### config.mk
export PLATFORM = ihp-sg13g2
export DESIGN_NAME = perf_counter_bank
export DESIGN_NICKNAME = d
export VERILOG_FILES = /design/src/rtl/perf_counter_bank.sv
export SDC_FILE = /design/constraint.sdc
export NUM_CORES = 1
export LEC_CHECK = 0
export BUFFER_PORTS_ARGS = -buffer_cell sg13g2_buf_2
export CAP_MARGIN = 20
export CORE_ASPECT_RATIO = 0.6
export CORE_MARGIN = 20
export CORE_UTILIZATION = 55
export DETAILED_ROUTE_END_ITERATION = 10
export GPL_TIMING_DRIVEN = 0
export PLACE_DENSITY = 0.87
export SLEW_MARGIN = 20
export SYNTH_ARGS = -nofsm -noshare
export SYNTH_HDL_FRONTEND = slang
export SYNTH_HIERARCHICAL = 1
export SYNTH_SLANG_ARGS = --single-unit
### constraint.sdc
create_clock -name clk -period 7.3 [get_ports clk]
set_input_delay 1.46 -clock clk [delete_from_list [all_inputs] [get_ports clk]]
set_output_delay 1.46 -clock clk [all_outputs]
set_load 0.02 [all_outputs]
### src/rtl/perf_counter_bank.sv
// perf_counter_bank: memory-mapped performance counter block on one target
// port of the CPU address mux. A measurement window (start/stop/limit)
// gates a free-running cycle counter and NUM_EVENTS event counters.
//
// Ports:
//   clk    - system clock, all state on posedge
//   rst    - synchronous reset, active-high
//   ain    - word address; only ain[ADDR_W-1:0] decoded
//   din    - write data
//   wren   - write strobe
//   dout   - registered read data for the address presented last cycle
//   events - per-cycle event strobes
//   busy   - state == RUN
//   done   - state == DONE
//
// Map: 0 CTRL (W: b0 start, b1 stop, b2 clear; R: state), 1 LIMIT,
//      2 STATUS (sticky overflow, W1C), 3 CYCLE, 4.. EVENT[i].

// One counter lane: clear/increment with wrap, flags the wrap edge.
module perf_ctr_lane #(
  parameter int CNT_W = 48
) (
  input  logic             clk,
  input  logic             rst,
  input  logic             clr,
  input  logic             inc,
  output logic [CNT_W-1:0] cnt,
  output logic             ovf
);
  always_ff @(posedge clk) begin
    if (rst || clr)  cnt <= '0;
    else if (inc)    cnt <= cnt + CNT_W'(1);
  end

  // Set on the same edge the counter wraps from all-ones to zero.
  assign ovf = inc & (&cnt);
endmodule

module perf_counter_bank #(
  parameter int NUM_EVENTS = 4,
  parameter int CNT_W      = 48,
  parameter int ADDR_W     = 4
) (
  input  logic                  clk,
  input  logic                  rst,
  input  logic [63:0]           ain,
  input  logic [63:0]           din,
  input  logic                  wren,
  output logic [63:0]           dout,
  input  logic [NUM_EVENTS-1:0] events,
  output logic                  busy,
  output logic                  done
);
  typedef enum logic [1:0] {
    ST_IDLE = 2'd0,
    ST_RUN  = 2'd1,
    ST_DONE = 2'd2
  } state_t;

  localparam int NL = NUM_EVENTS + 1;  // lane 0 = cycles, lane i+1 = event i

  state_t                    state, state_nxt;
  logic [CNT_W-1:0]          limit;
  logic [NL-1:0]             status;
  logic [NL-1:0][CNT_W-1:0]  cnt;
  logic [NL-1:0]             ovf;
  logic [NL-1:0]             lane_inc;

  logic [ADDR_W-1:0] a;
  logic              wr_ctrl, wr_limit, wr_status;
  logic              c_start, c_stop, c_clr;
  logic              run, count_en, limit_hit;
  logic [CNT_W-1:0]  cyc_inc;
  logic [63:0]       rd_data;
  logic              unused_bits;

  assign a         = ain[ADDR_W-1:0];
  assign wr_ctrl   = wren && (a == ADDR_W'(0));
  assign wr_limit  = wren && (a == ADDR_W'(1));
  assign wr_status = wren && (a == ADDR_W'(2));
  assign c_start   = wr_ctrl & din[0];
  assign c_stop    = wr_ctrl & din[1];
  assign c_clr     = wr_ctrl & din[2];

  assign run       = (state == ST_RUN);
  // A control write in RUN still lets this cycle count, except clear.
  assign count_en  = run & ~c_clr;
  assign lane_inc  = count_en ? {events, 1'b1} : '0;

  // Compare against the post-increment cycle count, truncated to CNT_W,
  // so a LIMIT at or below the current count only hits after wrap.
  assign cyc_inc   = cnt[0] + CNT_W'(1);
  assign limit_hit = run && (limit != '0) && (cyc_inc == limit);

  for (genvar g = 0; g < NL; g++) begin : g_lane
    perf_ctr_lane #(.CNT_W(CNT_W)) u_lane (
      .clk (clk),
      .rst (rst),
      .clr (c_clr),
      .inc (lane_inc[g]),
      .cnt (cnt[g]),
      .ovf (ovf[g])
    );
  end

  // Clear beats everything; stop beats start; an explicit stop in RUN
  // beats a simultaneous limit hit. Start has no effect while running.
  always_comb begin
    state_nxt = state;
    if (c_clr)                        state_nxt = ST_IDLE;
    else if (run && c_stop)           state_nxt = ST_IDLE;
    else if (!run && c_start && !c_stop) state_nxt = ST_RUN;
    else if (limit_hit)               state_nxt = ST_DONE;
  end

  always_ff @(posedge clk) begin
    if (rst) state <= ST_IDLE;
    else     state <= state_nxt;
  end

  always_ff @(posedge clk) begin
    if (rst)           limit <= '0;
    else if (wr_limit) limit <= din[CNT_W-1:0];
  end

  // W1C is applied first, a same-edge overflow set wins over it.
  always_ff @(posedge clk) begin
    if (rst || c_clr)   status <= '0;
    else if (wr_status) status <= (status & ~din[NL-1:0]) | ovf;
    else                status <= status | ovf;
  end

  // Read mux uses pre-edge state, so read-during-write sees the old value.
  always_comb begin
    rd_data = '0;
    case (a)
      ADDR_W'(0): rd_data = {62'd0, state};
      ADDR_W'(1): rd_data = 64'(limit);
      ADDR_W'(2): rd_data = 64'(status);
      ADDR_W'(3): rd_data = 64'(cnt[0]);
      default: begin
        for (int i = 0; i < NUM_EVENTS; i++)
          if (a == ADDR_W'(4 + i)) rd_data = 64'(cnt[i+1]);
      end
    endcase
  end

  always_ff @(posedge clk) begin
    if (rst) dout <= '0;
    else     dout <= rd_data;
  end

  assign busy = (state == ST_RUN);
  assign done = (state == ST_DONE);

  assign unused_bits = ^{ain[63:ADDR_W], din};
endmodule

# Word level (Yosys, flattened, before mapping)
# Index checks and enable logic that the tools add are counted.
# totals
output_inout_bits	66
word_cells	69
inputBits	135
regBits	359
# op_classes
n_eq_ne	10
bitwise_logic	14
reduce_logical	21
n_addsub	5
mux	9
# op_table
operator	n
64-bit case mux with 4 select lines	1
48-bit by 1-bit adder with 48-bit output, second input constant	5
48-bit AND reduction	5
64-bit 2-to-1 mux	3
48-bit equality test	1
48-bit 2-to-1 mux	1
48-bit nonzero test	1
4-bit by 3-bit equality test with 1-bit output, second input constant	4
5-bit 2-to-1 mux	2
5-bit OR	2
1-bit bitwise AND	9
4-bit by 2-bit equality test with 1-bit output, second input constant	2
1-bit logical AND	8
5-bit bitwise AND	1
5-bit inverter	1
4-bit by 1-bit equality test with 1-bit output, second input constant	1
4-bit zero test	1
4-bit OR reduction	1
3-bit OR reduction	1
2-bit by 1-bit equality test with 1-bit output, second input constant	1
2-bit equality test, second input constant	1
1-bit zero test	2
1-bit 2-to-1 mux	2
2-bit nonzero test	1
2 further kinds	2

# Depth between registers and ports, before layout
# Gate-level depths: netlist of run 1.
# depth
word_depth	9
depth_mapped	12
depth_no_buf	11

# Modules after synthesis
# The synthesis of run 1 kept the hierarchy.
# modules_own_cells
mod	area_each_um2	seq_area_each_um2	n_inst	cells_per_inst
perf_ctr_lane	4579.5	2351.5	5	270
perf_counter_bank	13473.5	5045.8	1	971

# Worst setup path after synthesis of run 1
# OpenSTA, ideal clock, no wires.
# synth_timing
path_kind	input port to flip-flop
from	in ain[1]
to	reg g_lane[1].u_lane.cnt[35]
setup_ns	0.126
stages	12
path_slack_ns	3.979
path_buffers	2
arrival_ns	3.195
required_time_ns	7.174
cell_sequence	buf_1 nor3_1 and3_1 and2_1 nor2_1 and2_1 nand3_1 nor3_2 nand4_1 buf_2 or3_1 a21oi_1
# synth_between
elab_chain_len	6
word_cells_on_any_way	7
cone_classes	mux: 1; bitwise: 3; reduce/logical: 3
# synth_rtl
element	line	source
start: declaration	46	input logic [63:0] ain,
4-bit zero test	78	assign wr_ctrl = wren && (a == ADDR_W'(0));
1-bit logical AND	78	
1-bit bitwise AND	83	assign c_clr = wr_ctrl & din[2];
net c_clr	71	logic c_start, c_stop, c_clr;
1-bit inverter	87	assign count_en = run & ~c_clr;
1-bit bitwise AND	87	
net count_en	72	logic run, count_en, limit_hit;
5-bit 2-to-1 mux	88	assign lane_inc = count_en ? {events, 1'b1} : '0;
net lane_inc[1]	67	logic [NL-1:0] lane_inc;
end signal: assignment	32	else if (inc) cnt <= cnt + CNT_W'(1);
end: declaration	27	output logic [CNT_W-1:0] cnt,
# The timed path passes the listed nets, and every way through them passes these cells.
# A chain may end at the register's enable or synchronous reset.

# Final worst setup path of run 1
# layout_timing
from	in ain[1]
to	reg g_lane[4].u_lane.cnt[34]
# layout_between
elab_chain_len	6
word_cells_on_any_way	7
cone_classes	mux: 1; bitwise: 3; reduce/logical: 3
# layout_rtl
element	line
4-bit zero test	78
1-bit logical AND	78
1-bit bitwise AND	83
net c_clr	71
1-bit inverter	87
1-bit bitwise AND	87
net count_en	72
5-bit 2-to-1 mux	88
net lane_inc[4]	67
end signal: assignment	32
end: declaration	27
# The timed path passes the listed nets, and every way through them passes these cells.

==> impl_metrics.env, run 1 <==
export IMPL_clk_latency_ns=0.28
export IMPL_track_usage=0.145
export IMPL_antenna_found_initial=0
export IMPL_required_ns=7.44
export IMPL_grt_pass1_vias=19400
export IMPL_drc=0
export IMPL_cts_tree="built"
export IMPL_area_growth_pct=19.2
export IMPL_rsz0062_at_grt="no"
export IMPL_cp_arrival_ns=4.75
export IMPL_slew_headroom=0.769
export IMPL_max_slew_worst_pin_slew_ns=0.580
export IMPL_critPathCaptureType="flop"
export IMPL_layoutNonFillerInstCount=2960
export IMPL_clkSinkCount=343
export IMPL_path_class="input port to flop"
export IMPL_tap_cells=0
export IMPL_peakVddDrop_uv=2370
export IMPL_start_kind="input port"
export IMPL_maxSlewViolCount=0
export IMPL_ys_types=38
export IMPL_ant_nets=0
export IMPL_fin_crit_ns=4.61
export IMPL_netlist_area_um2=36400
export IMPL_skew_ns=0.00781
export IMPL_status="finished clean"
export IMPL_clk_pin_slew_ns=0.03
export IMPL_core_area_um2=63900
export IMPL_wl_per_cell_um=34.7
export IMPL_fin_nets=3091
export IMPL_io_buffers=106
export IMPL_finalWirelength_um=103000
export IMPL_start_util=0.569
export IMPL_vias_per_cell=6.88
export IMPL_finalCritPeriodShare=0.632
export IMPL_chipHeight_um=239
export IMPL_yosys_warnings=8
export IMPL_avgSynthCellArea_um2=15.7
export IMPL_dp_cells=2901
export IMPL_dr_total_vias=20400
export IMPL_diodes=0
export IMPL_cts_inserted_buffers=52
export IMPL_ys_seq_area_frac=0.462
export IMPL_fp_row_count=51
export IMPL_syn_inst=2321
export IMPL_setup_tns_ns=0
export IMPL_cellPowerDensity_nw_per_um2=102
export IMPL_crit_fanout=8
export IMPL_die_x_um=372
export IMPL_hold_class="flop to flop"
export IMPL_cts_hold_buf=0
export IMPL_die_area_um2=89000
export IMPL_grt_overflow=0
export IMPL_grt_pass1_wl_um=148000
export IMPL_root_buffer="buf_16"
export IMPL_cts_setup_buffers=0
export IMPL_max_freq_ghz=0.217
export IMPL_gp_congestion=0.590
export IMPL_grt_start_max_net_pins=11
export IMPL_cts_max_level=3
export IMPL_synth_seq_cells=343
export IMPL_final_layout_size_suffix_gt1_frac=0.0703
export IMPL_finalHoldViolCount=0
export IMPL_leakage_nw=1510
export IMPL_dp_hpwl_um=83800
export IMPL_io_pins=201
export IMPL_drt_iter0_drc=1763
export IMPL_setup_viol=0
export IMPL_maxCapViolCount=0
export IMPL_drtPass1Iterations=5
export IMPL_drv_fanout=0
export IMPL_ctsResizeCount=0
export IMPL_cts_buffer_depth=3
==> worst max-delay path, stage by stage <==
cell and delay, ns:
buf_1 0.16, nor3_1 0.11, and3_1 0.16, and2_1 0.17, nor2_1 0.26, buf_1 0.30
and2_1 0.22, nand3_1 0.15, nor3_2 0.32, buf_1 0.31, nand4_1 0.51, buf_2 0.20
buf_1 0.17, or3_1 0.18, a21oi_1 0.08
==> Yosys cell counts <==
cell type    n  area, um^2
buf_2       12         109
or4_1       30         435
nor4_2       4        87.1
or2_1       29         263
nand3b_1     9         114
nand4_1    154        1680
a221oi_1     9         131
or2_2        1        10.9
buf_8        7         165
buf_1      162        1180
tiehi        6        43.5
nand2b_1    12         109
and3_2       1        12.7
xor2_1     128        1860
nor3_2      11         180
nor4_1      40         435
xnor2_1     64         929
nand2_2      1        10.9
or3_2        1        14.5
inv_1       35         191
a21o_1       6        76.2
a21oi_1    162        1470
mux2_1       5        90.7
nand2_1    197        1430
nor3_1      33         299
a22oi_1    149        1620
nor2_1     201        1460
nand3_1    163        1480
mux2_2       1        20.0
or3_1       68         864
and3_1      25         318
dfrbpq_1   343       16800
nor2b_1     56         508
o21ai_1     94         853
and4_1      33         479
and2_1      62         562
buf_4        6        87.1
tielo        1        7.26
==> layout make-up <==
type | count | area, um^2
Buffer | 187 | 1540
Clock buffer | 57 | 2590
Clock inverter | 1 | 5.44
Fill cell | 3042 | 20600
Inverter | 35 | 191
Multi-Input combinational cell | 1749 | 17800
Sequential cell | 343 | 16800
Tie cell | 359 | 2610
Timing Repair Buffer | 229 | 1850
==> worst paths after layout <==
path                                start                  endpoint  slack [ns]  cells past startpoint
worst min register to register  status[3]                 status[3]        0.32                      2
worst max-delay path               ain[1]  g_lane[4].u_lane/cnt[34]        2.69                     15
worst max register to register   state[0]  g_lane[4].u_lane/cnt[34]        3.85                     12
worst min-delay path            status[3]                 status[3]        0.32                      2
==> stage by stage <==
step / hold WS [ns] / worst slack, ns / utilization / power, W / instance area, um^2
detailed placement: 0.308 / 2.63 / 0.638 / 0.00269 / 40800
CTS: 0.316 / 2.92 / 0.678 / 0.00439 / 43400
finish: 0.319 / 2.69 / 0.678 / 0.00440 / 43400
global route: 0.327 / 2.67 / 0.678 / 0.00448 / 43400
floorplan: 0.283 / 3.98 / - / 0.00263 / 38900
global placement: 0.298 / 3.02 / 0.624 / 0.00267 / 39900
==> per-layer routing <==
metal	vias up	wire length (um)	track usage
Metal1	9498	-	-
Metal2	9185	41100	0.297
Metal3	1498	50300	0.266
Metal4	181	7650	0.00700
Metal5	-	3500	0.0125
==> state kept, by name, indices dropped and copies added, names as in the netlist <==
| signal | cells |
|---|---|
| state | 2 |
| dout | 48 |
| status | 5 |
| limit | 48 |
| g_lane.u_lane/cnt | 240 |
==> where the power goes <==
| part | internal (W) | switching [W] | total, W |
|---|---|---|---|
| Clock | 0.00114 | 0.000593 | 0.00173 |
| Sequential | 0.00255 | 0.00000325 | 0.00255 |
| Combinational | 0.0000280 | 0.0000916 | 0.000120 |
| Total | 0.00371 | 0.000688 | 0.00440 |
==> kinds of logic after synthesis <==
| kind of cell | count (synthesis) | synth area share |
|---|---|---|
| AOI/OAI and AO/OA | 420 | 0.114 |
| xor gates and xnor gates | 192 | 0.0766 |
| buffers and inverters | 222 | 0.0475 |
| DFF | 343 | 0.462 |
| muxes | 6 | 0.00304 |
| other | 7 | 0.00140 |
| and+or+nand+nor | 1131 | 0.295 |
==> cell usage in the layout (no fill, tap or decap), drive strengths merged <==
| master | count |
|---|---|
| nand2b | 12 |
| a21oi | 162 |
| inv | 36 |
| nor3 | 44 |
| buf | 473 |
| a22oi | 149 |
| a221oi | 9 |
| or2 | 30 |
| mux2 | 6 |
| o21ai | 94 |
| nor2b | 56 |
| nor2 | 201 |
| tiehi | 343 |
| dfrbpq | 343 |
| and4 | 33 |
| xor2 | 128 |
| tielo | 16 |
| and3 | 26 |
| a21o | 6 |
| or3 | 69 |
| nand2 | 198 |
| nor4 | 44 |
| nand4 | 154 |
| nand3b | 9 |
| and2 | 62 |
| or4 | 30 |
| xnor2 | 64 |
| nand3 | 163 |
(Power assumes the default switching activity.)
==> run 2, diff against run 1 <==
--- a/config.mk
+++ b/config.mk
@@ -5,14 +5,15 @@
 export SDC_FILE = /design/constraint.sdc
 export NUM_CORES = 1
 export LEC_CHECK = 0
+export ABC_AREA = 1
 export BUFFER_PORTS_ARGS = -buffer_cell sg13g2_buf_2
 export CAP_MARGIN = 20
 export CORE_ASPECT_RATIO = 0.6
 export CORE_MARGIN = 20
-export CORE_UTILIZATION = 55
+export CORE_UTILIZATION = 54
 export DETAILED_ROUTE_END_ITERATION = 10
 export GPL_TIMING_DRIVEN = 0
-export PLACE_DENSITY = 0.87
+export PLACE_DENSITY = 0.9
 export SLEW_MARGIN = 20
 export SYNTH_ARGS = -nofsm -noshare
 export SYNTH_HDL_FRONTEND = slang
==> constraint.sdc (replaced) <==
create_clock -name clk -period 3.8 [get_ports clk]
set_input_delay 0.76 -clock clk [delete_from_list [all_inputs] [get_ports clk]]
set_output_delay 0.76 -clock clk [all_outputs]
set_load 0.02 [all_outputs]
==> run 2 against run 1 <==
Net effect:
- the flow now finishes with violations (negative setup slack)
- clock skew rose by 0.00085 ns
- clock power rose by 91%
- power rose by 92%
- hold slack got worse by 0.015 ns
- global-route usage fell by 0.81 points
- synthesized cell count rose by 1.1%
- non-clock buffer count fell by 43
- critical path type is now flop to flop
- critical endpoint is now state[0]
- highest routed layer unchanged
==> impl_metrics.env, run 2 <==
export IMPL_antenna_found_initial=0
export IMPL_whs_endpoint="g_lane[0].u_lane/cnt[35]"
export IMPL_cts_max_level=3
export IMPL_clk_latency_ns=0.28
export IMPL_max_freq_ghz=0.255
export IMPL_mostFrequentLayoutCells="tiehi (343), inv_1 (339), dfrbpq_1 (338)"
export IMPL_final_layout_size_suffix_gt1_frac=0.0961
export IMPL_fin_crit_ns=3.92
export IMPL_cts_tree="built"
export IMPL_track_usage=0.137
export IMPL_netlist_area_um2=34000
export IMPL_seq_area_um2=16800
export IMPL_layout_cells_most_common="tiehi"
export IMPL_hold_start="g_lane[0].u_lane/cnt[35]"
export IMPL_critPathCaptureType="flop"
export IMPL_synth_top_area_frac=0.494
export IMPL_ys_seq_area_frac=0.494
export IMPL_chipHeight_um=234
export IMPL_die_x_um=364
export IMPL_skew_ns=0.00866
export IMPL_fin_nets=3171
export IMPL_clk_pin_slew_ns=0.03
export IMPL_yosys_warnings=8
export IMPL_crit_path_start="g_lane[0].u_lane/cnt[2]"
export IMPL_die_area_um2=85300
export IMPL_maxCapViolCount=0
export IMPL_placedInstanceArea_um2=38100
export IMPL_finalHoldViolCount=0
export IMPL_ys_types=29
export IMPL_synth_seq_cells=343
export IMPL_finalCritPeriodShare=1.03
export IMPL_gp_congestion=0.525
export IMPL_clkSinkCount=343
export IMPL_r2r_end="state[0]"
export IMPL_fin_ws_ns=-0.118
export IMPL_vias_per_cell=6.43
export IMPL_avgSynthCellArea_um2=14.5
export IMPL_n_fill_cell=2844
export IMPL_dr_total_vias=19500
export IMPL_multi_input_area_um2=14700
export IMPL_crit_fanout=5
export IMPL_area_growth_pct=22.4
export IMPL_grt_pass1_vias=18000
export IMPL_required_ns=3.96
export IMPL_wl_metal3_um=43400
export IMPL_grt_pass1_wl_um=134000
export IMPL_cts_hold_buf=0
export IMPL_synth_main_ff_cell="dfrbpq_1"
export IMPL_violations="negative setup slack"
export IMPL_wl_per_cell_um=30.7
export IMPL_grt_start_max_net_pins=9
export IMPL_finalWirelength_um=93300
export IMPL_maxSlewViolCount=0
export IMPL_top_regs="g_lane.u_lane/cnt x240, dout x48, limit x48"
export IMPL_peakVddDrop_uv=4500
export IMPL_drv_fanout=0
export IMPL_rr_worst_depth=32
export IMPL_reg2reg_setup_slack_ns=-0.12
export IMPL_synthTopCellsByCount="dfrbpq_1 (343), inv_1 (339), nor2_1 (273), nand2_1 (211), nor3_1 (193)"
export IMPL_r2r_start="g_lane[0].u_lane/cnt[2]"
export IMPL_yosys_area_top_type="dfrbpq_1"
export IMPL_cts_inserted_buffers=52
export IMPL_fin_util=0.681
export IMPL_drt_iter0_drc=1861
export IMPL_rsz0062_at_grt="yes"
export IMPL_drc=0
export IMPL_whs_path_depth=2
export IMPL_setup_viol=2
export IMPL_crit_path_top_delay_cell="dfrbpq_2"
export IMPL_cpMostUsedCell="nor3_2"
export IMPL_syn_inst=2346
export IMPL_cts_buffer_depth=3
export IMPL_synth_most_common_cell="dfrbpq_1"
export IMPL_start_util=0.556
export IMPL_core_area_um2=61100
export IMPL_metal2_length_um=40800
export IMPL_slew_headroom=0.776
export IMPL_tap_cells=0
export IMPL_grt_overflow=0
export IMPL_total_power_w=0.00847
export IMPL_final_area_um2=41600
export IMPL_cpLargestDelayFamily="simple AND/OR/NAND/NOR gates"
export IMPL_wl_metal4_um=8390
export IMPL_diodes=0
export IMPL_leakage_nw=1460
export IMPL_io_buffers=108
export IMPL_synth_area_leaders="dfrbpq_1 (49%), nor2_1 (5.8%), inv_1 (5.4%)"
export IMPL_start_kind="flop"
export IMPL_max_slew_worst_pin_slew_ns=0.561
export IMPL_slowest_delay_ns=0.20
export IMPL_critPathBufInv=8
export IMPL_status="complete, but fails checks"
export IMPL_largest_reg_flops=240
export IMPL_path_class="flop to flop"
export IMPL_root_buffer="buf_16"
export IMPL_cellPowerDensity_nw_per_um2=204
export IMPL_ant_nets=0
export IMPL_largest_register="g_lane.u_lane/cnt"
export IMPL_dp_hpwl_um=73800
export IMPL_whs_ns=0.304
export IMPL_io_pins=201
export IMPL_drtPass1Iterations=5
export IMPL_fp_row_count=50
export IMPL_hold_class="flop to flop"
export IMPL_cp_arrival_ns=4.08
run 2: cell types whose count changed after synthesis, moves of 73 or more:
| cell | before | now |
|---|---|---|
| buf_1 | 162 | 89 |
| xor2_1 | 128 | 6 |
| nand3_1 | 163 | 76 |
| inv_1 | 35 | 339 |
| nor3_1 | 33 | 193 |
| nand4_1 | 154 | 56 |
run 2: through the flow:
| step | cells | setup slack [ns] | TNS, ns |
|---|---|---|---|
| 2_1_floorplan | 2698 | 0.465 | 0 |
| 3_3_place_gp | 2806 | -0.590 | -19.96 |
| 3_5_place_dp | 2883 | -0.834 | -29.48 |
| 4_1_cts | 3026 | 0.00411 | 0 |
| 5_1_grt | 3040 | -0.282 | -0.555 |
| 6_report | 3040 | -0.118 | -0.227 |
run 2: final cells by class:
| type | instances | area share |
|---|---|---|
| buffer | 89 | 0.0155 |
| clock buffer | 57 | 0.0621 |
| multi-input combinational | 1563 | 0.353 |
| inverter | 344 | 0.0467 |
| tie | 359 | 0.0626 |
| timing repair buffer | 284 | 0.0559 |
| sequential | 343 | 0.404 |
| clock inverter | 1 | 0.000131 |
run 2: worst max-delay path by stage:
stage / endpoint / slack (ns) / depth (start not counted)
finish: state[0] / -0.12 / 32
global route: state[1] / -0.28 / 30
CTS: state[1] / 0.004 / 29
detailed placement: state[0] / -0.83 / 26
global placement: g_lane[2].u_lane/cnt[30] / -0.59 / 21
floorplan: state[0] / 0.46 / 25
run 2: power breakdown:
part / internal, W / switching (W) / total [W]
Clock: 0.00218 / 0.00112 / 0.00330
Combinational: 0.0000588 / 0.000191 / 0.000250
Sequential: 0.00491 / 0.0000101 / 0.00492
run 2: what timing repair did:
item / in CTS / in global routing
gates resized for setup: 22 / 15
setup buffers: 85 / 23
endpoints found under the setup margin: 47 / 40
pin swaps: 30 / 44
run 2: tightest hold or removal path, stage by stage (launching register included):
cell,delay (ns)
dfrbpq_1,0.18
a21oi_1,0.05
nor2_1,0.04
run 2: logic make-up after synthesis:
kind of cell | count (synthesis) | share of synthesized area
AOI/OAI and AO/OA | 451 | 0.130
xor gates and xnor gates | 51 | 0.0218
buffers and inverters | 433 | 0.0759
DFF | 343 | 0.494
other | 7 | 0.00149
and+or+nand+nor | 1061 | 0.277
run 2: metal layers:
layer | up-vias | track usage | part of all wire
Metal5 | - | 0.00132 | 0.0084
Metal1 | 9179 | - | -
Metal4 | 75 | 0.00918 | 0.090
Metal3 | 1382 | 0.236 | 0.46
Metal2 | 8910 | 0.311 | 0.44
